===== config.mk =====
export PLATFORM = asap7
export DESIGN_NAME = add_csv_accum_seq
export DESIGN_NICKNAME = d
export VERILOG_FILES = /design/src/rtl/add_csv_accum_seq.sv
export SDC_FILE = /design/constraint.sdc
export NUM_CORES = 1
export LEC_CHECK = 0
export BUFFER_PORTS_ARGS = -buffer_cell BUFx2_ASAP7_75t_R
export CAP_MARGIN = 0
export CORE_MARGIN = 1
export CORE_UTILIZATION = 30
export CORNER = BC
export CTS_CLUSTER_SIZE = 14
export DETAILED_ROUTE_END_ITERATION = 8
export SLEW_MARGIN = 20
export SYNTH_ARGS = -nofsm -noshare
export SYNTH_HDL_FRONTEND = slang
export SYNTH_SLANG_ARGS = --single-unit

===== constraint.sdc =====
# times in ps, capacitances in fF
create_clock -name clk_i -period 200 [get_ports clk_i]
set_input_delay 30 -clock clk_i [delete_from_list [all_inputs] [get_ports clk_i]]
set_output_delay 30 -clock clk_i [all_outputs]
set_load 2 [all_outputs]

===== src/rtl/add_csv_accum_seq.sv =====
// Sequential multi-operand adder: accumulates a packet of operands in carry-save
// form, then resolves S+C CHUNK bits per cycle and hands the sum out over valid/ready.
module add_csv_accum_seq #(
    parameter int WIDTH     = 8,
    parameter int CHUNK     = 4,
    parameter int CNT_WIDTH = 8
) (
    input  logic                 clk_i,
    input  logic                 rst_ni,
    input  logic [WIDTH-1:0]     op_i,
    input  logic                 op_valid_i,
    input  logic                 op_last_i,
    output logic                 op_ready_o,
    output logic [WIDTH-1:0]     sum_o,
    output logic [CNT_WIDTH-1:0] n_ops_o,
    output logic                 sum_valid_o,
    input  logic                 sum_ready_i
);

    localparam int NCHUNK = WIDTH / CHUNK;
    localparam int IDX_W  = (NCHUNK > 1) ? $clog2(NCHUNK) : 1;

    if (WIDTH < 2 || CHUNK < 1 || CHUNK > WIDTH || (WIDTH % CHUNK) != 0) begin : g_bad_params
        $error("add_csv_accum_seq: illegal WIDTH/CHUNK combination");
    end

    typedef enum logic [1:0] {
        ACC = 2'd0,
        RES = 2'd1,
        OUT = 2'd2
    } state_t;

    state_t               state;
    state_t               next_state;
    logic [WIDTH-1:0]     s_reg;
    logic [WIDTH-1:0]     c_reg;
    logic [WIDTH-1:0]     res_reg;
    logic [WIDTH-1:0]     res_next;
    logic [WIDTH-1:0]     maj;
    logic [CNT_WIDTH-1:0] cnt;
    logic [IDX_W-1:0]     idx;
    logic                 carry;
    logic                 accept;
    logic                 last_chunk;
    logic [CHUNK-1:0]     s_chunk;
    logic [CHUNK-1:0]     c_chunk;
    logic [CHUNK:0]       chunk_sum;

    assign op_ready_o  = (state == ACC);
    assign sum_valid_o = (state == OUT);
    assign accept      = op_valid_i && op_ready_o;
    assign last_chunk  = (idx == IDX_W'(NCHUNK - 1));
    assign maj         = (s_reg & c_reg) | (s_reg & op_i) | (c_reg & op_i);

    always_ff @(posedge clk_i or negedge rst_ni) begin
        if (!rst_ni) begin
            state <= ACC;
        end else begin
            state <= next_state;
        end
    end

    always_comb begin
        next_state = state;
        case (state)
            ACC:     if (accept && op_last_i) next_state = RES;
            RES:     if (last_chunk) next_state = OUT;
            OUT:     if (sum_ready_i) next_state = ACC;
            default: next_state = ACC;
        endcase
    end

    // One ripple slice of the final carry-propagate add, selected by idx
    always_comb begin
        s_chunk   = s_reg[idx*CHUNK +: CHUNK];
        c_chunk   = c_reg[idx*CHUNK +: CHUNK];
        chunk_sum = {1'b0, s_chunk} + {1'b0, c_chunk} + {{CHUNK{1'b0}}, carry};
        res_next  = res_reg;
        res_next[idx*CHUNK +: CHUNK] = chunk_sum[CHUNK-1:0];
    end

    // Resolution builds in res_reg so sum_o only changes when a new result is published
    always_ff @(posedge clk_i or negedge rst_ni) begin
        if (!rst_ni) begin
            s_reg   <= '0;
            c_reg   <= '0;
            res_reg <= '0;
            cnt     <= '0;
            idx     <= '0;
            carry   <= 1'b0;
            sum_o   <= '0;
            n_ops_o <= '0;
        end else begin
            case (state)
                ACC: begin
                    if (accept) begin
                        s_reg <= s_reg ^ c_reg ^ op_i;
                        c_reg <= {maj[WIDTH-2:0], 1'b0};
                        if (cnt != {CNT_WIDTH{1'b1}}) begin
                            cnt <= cnt + 1'b1;
                        end
                        if (op_last_i) begin
                            idx   <= '0;
                            carry <= 1'b0;
                        end
                    end
                end
                RES: begin
                    res_reg <= res_next;
                    carry   <= chunk_sum[CHUNK];
                    if (last_chunk) begin
                        idx     <= '0;
                        sum_o   <= res_next;
                        n_ops_o <= cnt;
                    end else begin
                        idx <= idx + IDX_W'(1);
                    end
                end
                OUT: begin
                    if (sum_ready_i) begin
                        s_reg <= '0;
                        c_reg <= '0;
                        cnt   <= '0;
                    end
                end
                default: ;
            endcase
        end
    end

endmodule


* After elaboration in Yosys (flattened, before gate mapping) *
Index checks and enable logic that the tools add are counted.

word-level totals
  register bits after elaboration = 52
  input bits = 13
  word-level logic and storage cells = 62

operators by class
  $add $sub $neg = 5
  equality and inequality tests = 9
  shifts and indexed selects = 4
  multiplexer cells = 18
  bitwise logic cells = 7
  reduce and logical (&&, ||, !) cells = 10

operator list
  cell                    count
  $pmux 8 s2              3
  $mux 8                  5
  $neg 3->34              1
  $shift 4x34->8 const A  1
  $shiftx 4x34->8         1
  $and 7x7->7             3
  $shiftx 8x4->4          2
  $xor 8x8->8             2
  $or 7x7->7              2
  $reduce_and 3->1        3
  $add 8x1->8 const B     1
  $bwmux 8                1
  $ne 2x1->1 const B      4
  $ne 8x8->1 const B      1
  $mux 2                  3
  $pmux 2 s3              1
  $add 4x4->5             1
  $add 5x1->5             1
  $ne 2x2->1 const B      2
  $pmux 1 s2              2
  $reduce_and 4->1        1
  $reduce_bool 2->1       2
  $mux 1                  3
  $eq 2x1->1 const B      1
  5 further kinds         6

* Longest topological paths before layout *
Gate-level depths: netlist of the first run.

  depth in word-level cells = 5
  depth in mapped cells = 7

* Worst setup path after synthesis of the first run *
No wires, ideal clock.

  path type = flip-flop to flip-flop
  start = reg cnt[3]
  end = reg cnt[0]
  data arrival time = 178.8 ps
  required time = 185.3 ps
  setup slack = 6.5 ps
  cell stages (with the launch flop) = 6
  buffers on the path = 0
  cells stage by stage = DFFASRHQNx1 -> OR4x1 -> OR5x1 -> NAND3x1 -> AND2x2 -> AO21x2

between the ends
  longest elaborated chain between the ends = 3

RTL lines
  what                        RTL line  RTL
  start: declaration          40        logic [CNT_WIDTH-1:0] cnt;
  start signal: assignment    100       cnt <= cnt + 1'b1;
  $ne 8x8->1                  99        if (cnt != {CNT_WIDTH{1'b1}}) begin
  $ne 2x1->1 (no line)        -
  $reduce_and 4->1 (no line)  -

Every way passes these cells.
A chain may end at the register's enable or synchronous reset.

* Worst setup path after layout of the first run *
  start = reg idx
  end = reg carry

between the ends
  longest elaborated chain between the ends = 4
  elaborated cells on any way between the ends = 5
  those cells by class = add/sub (2); shift (2); mux (1)

RTL lines
  what                               RTL line  RTL
  start: declaration                 41        logic [IDX_W-1:0] idx;
  start signal: assignment           116       idx <= idx + IDX_W'(1);
  $shiftx 8x4->4 (on tied branches)  75, 76
  $add 4x4->5 *                      77        chunk_sum = {1'b0, s_chunk} + {1'b0, c_chunk} + {{CHUNK{1'b0}}, carry};
  $add 5x1->5 *                      77
  $pmux 1 s2 *                       94        case (state)
  end signal: assignment             110       carry <= chunk_sum[CHUNK];
  end: declaration                   42        logic carry;

Every way passes the cells marked *; elsewhere a longest branch is shown, timed or not.

==> flow_metrics.tcl, run 1 <==
set metrics [dict create \
    hold_path_class "in -> reg" \
    dieArea_um2 187 \
    ys_ff_latch 47 \
    critPathMaxFanout 8 \
    start_util_pct 31.0 \
    vias_per_cell 5.86 \
    worstHoldStart "op_i[0]" \
    port_buffers 30 \
    arrival_ps 227 \
    die_h_um 13.7 \
    min_to "c_reg[1]$_DFFE_PN0P_" \
    pre_cts_slack_ps 7.61 \
    synth_top_area_share_pct 43.7 \
    gr-total-overflow 0 \
    min_path_cells 2 \
    endpoint_kind "flop" \
    grt_pass1_wl_um 1230 \
    cts_buffers 5 \
    rsz0062_at_grt "false" \
    first_iter_violations 25 \
    gp_congestion 0.538 \
    wl_per_cell_um 1.57 \
    htree_levels 2 \
    wl_m3_um 351 \
    synth-simple-area-share_pct 19.4 \
    relSlewSlack_pct 75.1 \
    n_antenna_cell 0 \
    place_inst 457 \
    grt.total_usage_pct 5.20 \
    yosysUniqueCellTypes 35 \
    cts_tree "built" \
    worst_slew_pin_slew_ps 79.6 \
    ir_drop_uv 7690 \
    min_period_ps 195 \
    ff2ff_setup_slack_ps 5 \
    p_per_area_nw_per_um2 45300 \
    critical_path_required_ps 231 \
    setup_tns_ps 0 \
    drive_gt1_share_pct 37.1 \
    yosys.area_share.adder_pct 3.07 \
    synth.avg_cell_area_um2 0.140 \
    fin_area_um2 49.7 \
    clock_path_buffers 2 \
    highest_layer "M5" \
    cp_slowest_cell "DFFASRHQNx1" \
    crit_cells 7 \
    worstSetupStartpointType "flop" \
    maxSlewViolCount 0 \
    crit_chain "BUFx6f, AOI211x1, AO211x2, FAx1, OA211x2, MAJx2, OAI22x1" \
    rows 42 \
    worstPathBufferInverterCount 1 \
    status "finished, final reports clean" \
    wl_m4_um 47 \
    synth-compound-area-share_pct 19.8 \
    max_stage_delay_ps 52 \
    fin_skew_ps 3.12 \
    worst_slack_ps 4.77 \
    pin_count 31 \
    drv_cap 0 \
    rr_startpoint "idx$_DFFE_PN0P_" \
    leakage_nw 25.7 \
    synth_area_leader_cell "DFFASRHQNx1" \
    nets 401 \
    setup_viol_count_final 0 \
    wl_m2_um 319 \
    place_area_um2 48.4 \
    rr_endpoint "carry$_DFFE_PN0P_" \
    clockRootBuffer "BUFx4" \
    syn-cell-area_um2 40.8 \
    clkTransAtPathRegs_ps 21 \
    drc_errors 0 \
    min_period_over_period_pct 97.6 \
    yosysWarningCount 1 \
    cts.sinks 47 \
    die_w_um 13.7 \
    synth-xor-area-share_pct 5.90 \
    path_delay_family "compound AO/OA/AOI/OAI gates" \
    clkLatencyLatePin_ps 44 \
    criticalPathCategory "reg -> reg" \
    hold_viol 0 \
    place_hpwl_um 573 \
    vias 2767 \
    grt_pass1_vias 2655 \
    syn-instance-count 291 \
    instances_no_fill 472 \
    firstDrtPassIters 3 \
    reg2reg_depth 7 \
    core_area_um2 132 \
    fmax_mhz 5120 \
    synth_area_leaders "DFFASRHQNx1 (44%), OA21x2 (6.0%), NAND2x1 (5.4%), XNOR2x2 (4.3%), INVx1 (4.3%)" \
    finalWirelength_um 743 \
    grt_max_degree 48 \
    ant_nets 0 \
    synth_comb_area_leader "compound AO/OA/AOI/OAI gates" \
    area_growth_pct 21.9 \
    ys_seq_area_share_pct 43.7 \
]
-- final cells by class --
type | count | area [um^2]
Sequential cell | 47 | 17.8
Fill cell | 677 | 81.9
Inverter | 41 | 1.82
Multi-Input combinational cell | 184 | 19.7
Tie cell | 47 | 2.06
Tap cell | 84 | 2.45
Clock inverter | 2 | 0.146
Timing Repair Buffer | 61 | 5.15
Clock buffer | 6 | 0.583
-- report_power, final --
| part | switching [mW] | internal [mW] |
|---|---|---|
| clock | 0.118 | 0.0720 |
| combinational | 0.638 | 0.702 |
| sequential | 0.142 | 0.580 |
| total | 0.898 | 1.35 |
-- synthesized netlist by cell type --
library cell,count
DFFASRHQNx1,47
INVx1,40
NAND2x1,25
OA21x2,24
AO21x1,15
AND3x1,14
OR3x1,14
AND2x2,13
BUFx2,11
XNOR2x2,11
AOI21x1,10
OAI21x1,10
MAJx2,8
AND4x1,7
AO21x2,6
BUFx3,6
XOR2x2,4
AO32x1,3
AOI211x1,3
OR2x2,3
NOR2x1,2
OR4x1,2
AND4x2,1
AND5x1,1
AO211x2,1
BUFx6f,1
FAx1,1
INVx2,1
NAND3x1,1
NOR3x1,1
OA211x2,1
OAI22x1,1
OR4x2,1
OR5x1,1
TIEHIx1,1
-- layout by cell type, fill, tap and decap left out, types with 2 or more instances in the layout --
cell type / count
DFFASRHQNx1: 47
TIEHIx1: 47
INVx1: 40
BUFx2: 34
NAND2x1: 24
OA21x2: 24
BUFx3: 23
AO21x1: 15
OR3x1: 14
AND3x1: 14
AND2x2: 13
XNOR2x2: 11
OAI21x1: 10
AOI21x1: 10
MAJx2: 8
AND4x1: 7
AO21x2: 6
BUFx4: 5
BUFx6f: 5
XOR2x2: 4
AOI211x1: 3
INVx3: 3
AO32x1: 3
OR2x2: 3
NOR2x1: 2
OR4x1: 2
-- worst reg2reg max path: stages (launching register included) --
cell         delay (ps)
DFFASRHQNx1          52
BUFx6f               21
AOI211x1             12
AO211x2              22
FAx1                 19
OA211x2              27
MAJx2                21
OAI22x1              10
-- what timing repair did --
item                       4_1_cts  5_1_grt
resized for setup                1        1
setup buffers                    1        3
hold endpoints to repair         4        1
hold buffers                     2        1
setup endpoints to repair        1        2
-- per-stage QoR --
step	util (%)	hold WS, ps	power (mW)
3_5_place_dp	36.7	38.5	2.06
3_3_place_gp	36.7	38.2	2.04
6_report	37.8	2.35	2.25
5_1_grt	37.8	1.24	2.34
4_1_cts	37.5	0.852	2.25
2_1_floorplan	-	13.1	1.80
-- how the worst max path moves through the flow --
| stage | startpoint | to |
|---|---|---|
| floorplan | cnt[3]$_DFFE_PN0P_ | cnt[0]$_DFFE_PN0P_ |
| global placement | idx$_DFFE_PN0P_ | carry$_DFFE_PN0P_ |
| detailed placement | idx$_DFFE_PN0P_ | carry$_DFFE_PN0P_ |
| CTS | state[0]$_DFFE_PN0P_ | sum_valid_o |
| global route | idx$_DFFE_PN0P_ | carry$_DFFE_PN0P_ |
| finish | idx$_DFFE_PN0P_ | carry$_DFFE_PN0P_ |
-- logic make-up (layout without fill, tap and decap cells) --
kind of cell,after synthesis,in the layout
xor gates and xnor gates,15,15
adders and majority gates,9,9
buffers and inverters,59,110
and+or+nand+nor,86,86
DFF,47,47
other,1,47
AOI/OAI and AO/OA,74,74
-- per-layer routing --
layer  track usage (%)  vias to the layer above
M5                1.86                        0
M7                   0                        -
M6                   0                        0
M2                12.2                     1534
M4                1.37                       20
M1                   -                     1107
M3                10.1                      106
Power figures use the tool's default switching activity.
==> run 2: changes to the inputs <==
- RECOVER_POWER: not set -> 100
==> flow_metrics.tcl, run 2 (synthesis gave the netlist of run 1 again) <==
set metrics [dict create \
    status "finished, final reports clean" \
    drc_errors 0 \
    worst_slew_pin_slew_ps 161 \
    p_per_area_nw_per_um2 45300 \
    critPathMaxFanout 8 \
    area_growth_pct 21.3 \
    ir_drop_uv 7660 \
    hold_path_class "in -> reg" \
    crit_start "idx$_DFFE_PN0P_" \
    fin_skew_ps 2.93 \
    arrival_ps 227 \
    rows 42 \
    vias 2796 \
    gp_congestion 0.538 \
    rr_endpoint "carry$_DFFE_PN0P_" \
    htree_levels 2 \
    die_h_um 13.7 \
    hold_slack_ps 2.63 \
    endpoint_kind "flop" \
    wl_per_cell_um 1.58 \
    clockRootBuffer "BUFx4" \
    switchingPower_mw 0.896 \
    gr-total-overflow 0 \
    clkPwrFrac_pct 8.5 \
    wl_m4_um 49 \
    wl_m2_um 316 \
    comb_power_share_pct 59.3 \
    clkLatencyLatePin_ps 44 \
    clkTransAtPathRegs_ps 21 \
    vias_per_cell 5.92 \
    cts_buffers 5 \
    maxSlewViolCount 0 \
    firstDrtPassIters 3 \
    fin_area_um2 49.5 \
    swShare_pct 40.0 \
    fmax_mhz 5120 \
    ff2ff_setup_slack_ps 5 \
    ant_nets 0 \
    p_total_mw 2.24 \
    grt_pass1_vias 2655 \
    leakage_nw 25.3 \
    place_area_um2 48.4 \
    cp_slowest_cell "DFFASRHQNx1" \
    port_buffers 30 \
    grt_max_degree 48 \
    crit_chain "BUFx6f, AOI211x1, AO211x2, FAx1, OA211x2, MAJx2, OAI22x1" \
    worstSetupStartpointType "flop" \
    critical_path_required_ps 231 \
    drive_gt1_share_pct 37.1 \
    n_antenna_cell 0 \
    rsz0062_at_grt "false" \
    cts_tree "built" \
    final_cell_mix "DFFASRHQNx1 (47), TIEHIx1 (47), INVx1 (40)" \
    finalWirelength_um 745 \
    nets 401 \
    rr_startpoint "idx$_DFFE_PN0P_" \
    grt.total_usage_pct 5.20 \
    clock_path_buffers 2 \
    cts.sinks 47 \
    die_w_um 13.7 \
    drv_cap 0 \
    min_period_over_period_pct 97.6 \
    seqPwrFrac_pct 32.2 \
    pre_cts_slack_ps 7.61 \
    worst_slack_ps 4.79 \
    relSlewSlack_pct 49.6 \
    dieArea_um2 187 \
    setup_tns_ps 0 \
    max_stage_delay_ps 52 \
    first_iter_violations 20 \
    criticalPathCategory "reg -> reg" \
    pin_count 31 \
    crit_end "carry$_DFFE_PN0P_" \
    grt_pass1_wl_um 1230 \
    place_hpwl_um 573 \
    start_util_pct 31.0 \
    wl_m3_um 354 \
    hold_viol 0 \
    core_area_um2 132 \
    reg2reg_depth 7 \
    min_period_ps 195 \
    p_int_mw 1.35 \
    setup_viol_count_final 0 \
]
[run 2: cell types whose count changed in the layout (fill, tap and decap cells not counted)]
cell / previous run / this run
BUFx3: 23 / 21
BUFx6f: 5 / 2
BUFx2: 34 / 39
[run 2: timing repair]
item,CTS,global route
setup endpoints to repair,1,2
gates resized for setup,1,1
hold endpoints to repair,4,1
hold buffers,2,1
pin swaps,0,0
setup buffers,1,3
[run 2: metrics by stage]
stage	std cells	util, %
finish	472	37.6
CTS	468	37.5
global placement	457	36.7
detailed placement	457	36.7
global route	472	37.6
floorplan	337	-
[run 2: worst min path at each step]
stage               cells after the start              endpoint  slack, ps            startpoint
floorplan                               0  c_reg[1]$_DFFE_PN0P_         13                rst_ni
global placement                        1  sum_o[4]$_DFFE_PN0P_         38  sum_o[4]$_DFFE_PN0P_
detailed placement                      1  sum_o[4]$_DFFE_PN0P_         39  sum_o[4]$_DFFE_PN0P_
CTS                                     2  state[0]$_DFFE_PN0P_        0.9             op_last_i
global route                            2  c_reg[1]$_DFFE_PN0P_          1               op_i[0]
finish                                  2  c_reg[1]$_DFFE_PN0P_          3               op_i[0]
[run 2: layout make-up]
class | count | area, um^2
fillers | 682 | 82.2
well taps | 84 | 2.45
tie cells | 47 | 2.06
clock buffers | 6 | 0.583
multi-input cells | 184 | 19.7
repair buffers | 61 | 4.90
clock inverters | 2 | 0.146
inverters | 41 | 1.82
flip-flops and latches | 47 | 17.8
[run 2: critical path, delay by kind of cell (launching register included)]
family	cells	cell delay (ps)
AOI/OAI and AO/OA	4	71
adders and majority gates	2	39
buffers and inverters	1	21
DFF	1	52
[run 2: layer usage]
metal | GRT usage [%] | part of all wire, % | vias to the layer above
M7 | 0 | 0 | -
M6 | 0 | 0 | 0
M5 | 1.86 | 3.2 | 0
M4 | 1.37 | 6.6 | 20
M3 | 10.1 | 48 | 116
M2 | 12.2 | 42 | 1553
M1 | - | - | 1107
[run 2: power groups by stage]
stage | Combinational [mW] | Clock, mW | Sequential, mW
after floorplan | 1.08 | 0 | 0.717
after global placement | 1.31 | 0 | 0.736
after detailed placement | 1.32 | 0 | 0.739
after CTS | 1.33 | 0.195 | 0.724
after global routing | 1.39 | 0.205 | 0.734
final | 1.33 | 0.189 | 0.722
==> run 3: changes to the inputs <==
- BUFFER_PORTS_ARGS: -buffer_cell BUFx2_ASAP7_75t_R -> not set
- DONT_BUFFER_PORTS: not set -> 1
- GPL_TIMING_DRIVEN: not set -> 0
==> flow_metrics.tcl, run 3 (synthesis gave the netlist of run 1 again) <==
set metrics [dict create \
    grt_pass1_wl_um 1210 \
    pre_cts_slack_ps -5.53 \
    die_h_um 13.7 \
    status "finished, final reports clean" \
    ff2ff_setup_slack_ps 3 \
    final_cell_mix "DFFASRHQNx1 (47), TIEHIx1 (47), INVx1 (40)" \
    clkTransAtPathRegs_ps 22 \
    clkLatencyLatePin_ps 44 \
    dieArea_um2 187 \
    cts_tree "built" \
    rsz0062_at_grt "true" \
    place_inst 421 \
    fin_skew_ps 2.96 \
    vias_per_cell 6.08 \
    rr_startpoint "cnt[0]$_DFFE_PN0P_" \
    wl_m2_um 296 \
    maxSlewViolCount 0 \
    start_util_pct 31.0 \
    path_delay_family "simple AND/OR/NAND/NOR gates" \
    vias 2682 \
    wl_per_cell_um 1.71 \
    worst_slack_ps 3.04 \
    switchingPower_mw 0.885 \
    cts_buffers 5 \
    p_per_area_nw_per_um2 45700 \
    area_growth_pct 15.5 \
    critical_path_required_ps 232 \
    reg2reg_depth 5 \
    clockRootBuffer "BUFx4" \
    worstPathBufferInverterCount 0 \
    ir_drop_uv 7920 \
    min_period_over_period_pct 98.5 \
    leakage_nw 23.4 \
    firstDrtPassIters 3 \
    wl_m4_um 65 \
    die_w_um 13.7 \
    hold_viol 0 \
    gr-total-overflow 0 \
    worst_slew_pin_slew_ps 161 \
    wl_m3_um 362 \
    grt_pass1_vias 2518 \
    crit_cells 5 \
    critPathMaxFanout 6 \
    pin_count 31 \
    highest_layer "M5" \
    worstHoldStart "op_i[0]" \
    drv_cap 0 \
    max_stage_delay_ps 58 \
    ant_nets 0 \
    setup_viol_count_final 0 \
    worstSetupStartpointType "flop" \
    drc_errors 0 \
    instances_no_fill 441 \
    relSlewSlack_pct 49.5 \
    cp_slowest_cell "DFFASRHQNx1" \
    criticalPathCategory "reg -> reg" \
    first_iter_violations 24 \
    port_buffers 0 \
    n_antenna_cell 0 \
    p_total_mw 2.16 \
    clock_path_buffers 2 \
    endpoint_kind "flop" \
    crit_end "cnt[3]$_DFFE_PN0P_" \
    hold_path_class "in -> reg" \
    gp_congestion 0.543 \
    grt.total_usage_pct 5.19 \
    fmax_mhz 5080 \
    grt_max_degree 48 \
    htree_levels 2 \
    final_core_util_pct 35.8 \
    crit_start "cnt[0]$_DFFE_PN0P_" \
    rows 42 \
    core_area_um2 132 \
    place_hpwl_um 567 \
    min_period_ps 197 \
    arrival_ps 229 \
    min_path_cells 2 \
    comb_power_share_pct 57.7 \
    seqPwrFrac_pct 33.3 \
    nets 370 \
    drive_gt1_share_pct 32.2 \
    p_int_mw 1.27 \
    rr_endpoint "cnt[3]$_DFFE_PN0P_" \
    cts.sinks 47 \
    crit_chain "OR2x2, OR5x1, AND4x2, AND5x1, AO21x2" \
    swShare_pct 41.1 \
    clkPwrFrac_pct 9.0 \
    finalWirelength_um 752 \
]
## run 3: power by group through the flow
stage | combinational, mW | clock [mW] | sequential (mW)
6_report | 1.24 | 0.193 | 0.717
5_1_grt | 1.31 | 0.206 | 0.730
4_1_cts | 1.22 | 0.196 | 0.719
3_5_place_dp | 1.18 | 0 | 0.736
3_3_place_gp | 1.17 | 0 | 0.734
2_1_floorplan | 1.08 | 0 | 0.717
## run 3: repair_timing
item / in CTS / in global routing
pin swaps: 0 / 3
endpoints found under the hold margin: 52 / 1
resized for setup: 2 / 3
endpoints found under the setup margin: 13 / 11
hold buffers: 6 / 1
setup buffers: 2 / 3
## run 3: worst min-delay path by stage
stage / to / slack [ps]
finish: c_reg[1]$_DFFE_PN0P_ / 2
floorplan: c_reg[1]$_DFFE_PN0P_ / 13
detailed placement: s_reg[0]$_DFFE_PN0P_ / 14
global route: c_reg[1]$_DFFE_PN0P_ / 2
CTS: c_reg[7]$_DFFE_PN0P_ / 0.5
global placement: s_reg[0]$_DFFE_PN0P_ / 14
## run 3: stage by stage
step | area, um^2 | TNS [ps] | hold slack, ps
2_1_floorplan | 42.8 | 0 | 13.1
3_3_place_gp | 45.3 | -24.1 | 14.2
3_5_place_dp | 45.3 | -41.0 | 14.0
4_1_cts | 46.7 | -0.884 | 0.504
5_1_grt | 47.1 | -2.84 | 1.97
6_report | 47.1 | 0 | 1.95
## run 3: worst reg2reg max path, stage by stage (launching register included)
cell	delay, ps
DFFASRHQNx1	58
OR2x2	23
OR5x1	24
AND4x2	35
AND5x1	33
AO21x2	13
## run 3: area by class of cell
| class | instances | area [um^2] |
|---|---|---|
| Buffer | 18 | 1.46 |
| Clock buffer | 5 | 0.510 |
| Clock inverter | 3 | 0.233 |
| Fill cell | 643 | 84.5 |
| Inverter | 41 | 1.81 |
| Multi-Input combinational cell | 184 | 19.9 |
| Sequential cell | 47 | 17.8 |
| Tap cell | 84 | 2.45 |
| Tie cell | 47 | 2.06 |
| Timing Repair Buffer | 12 | 0.948 |
## run 3: routing by layer
layer  up-vias  global-route usage [%]
M7           -                       0
M3         113                    10.2
M2        1507                    11.5
M4          18                    1.81
M6           0                       0
M5           0                    1.96
M1        1044                       -
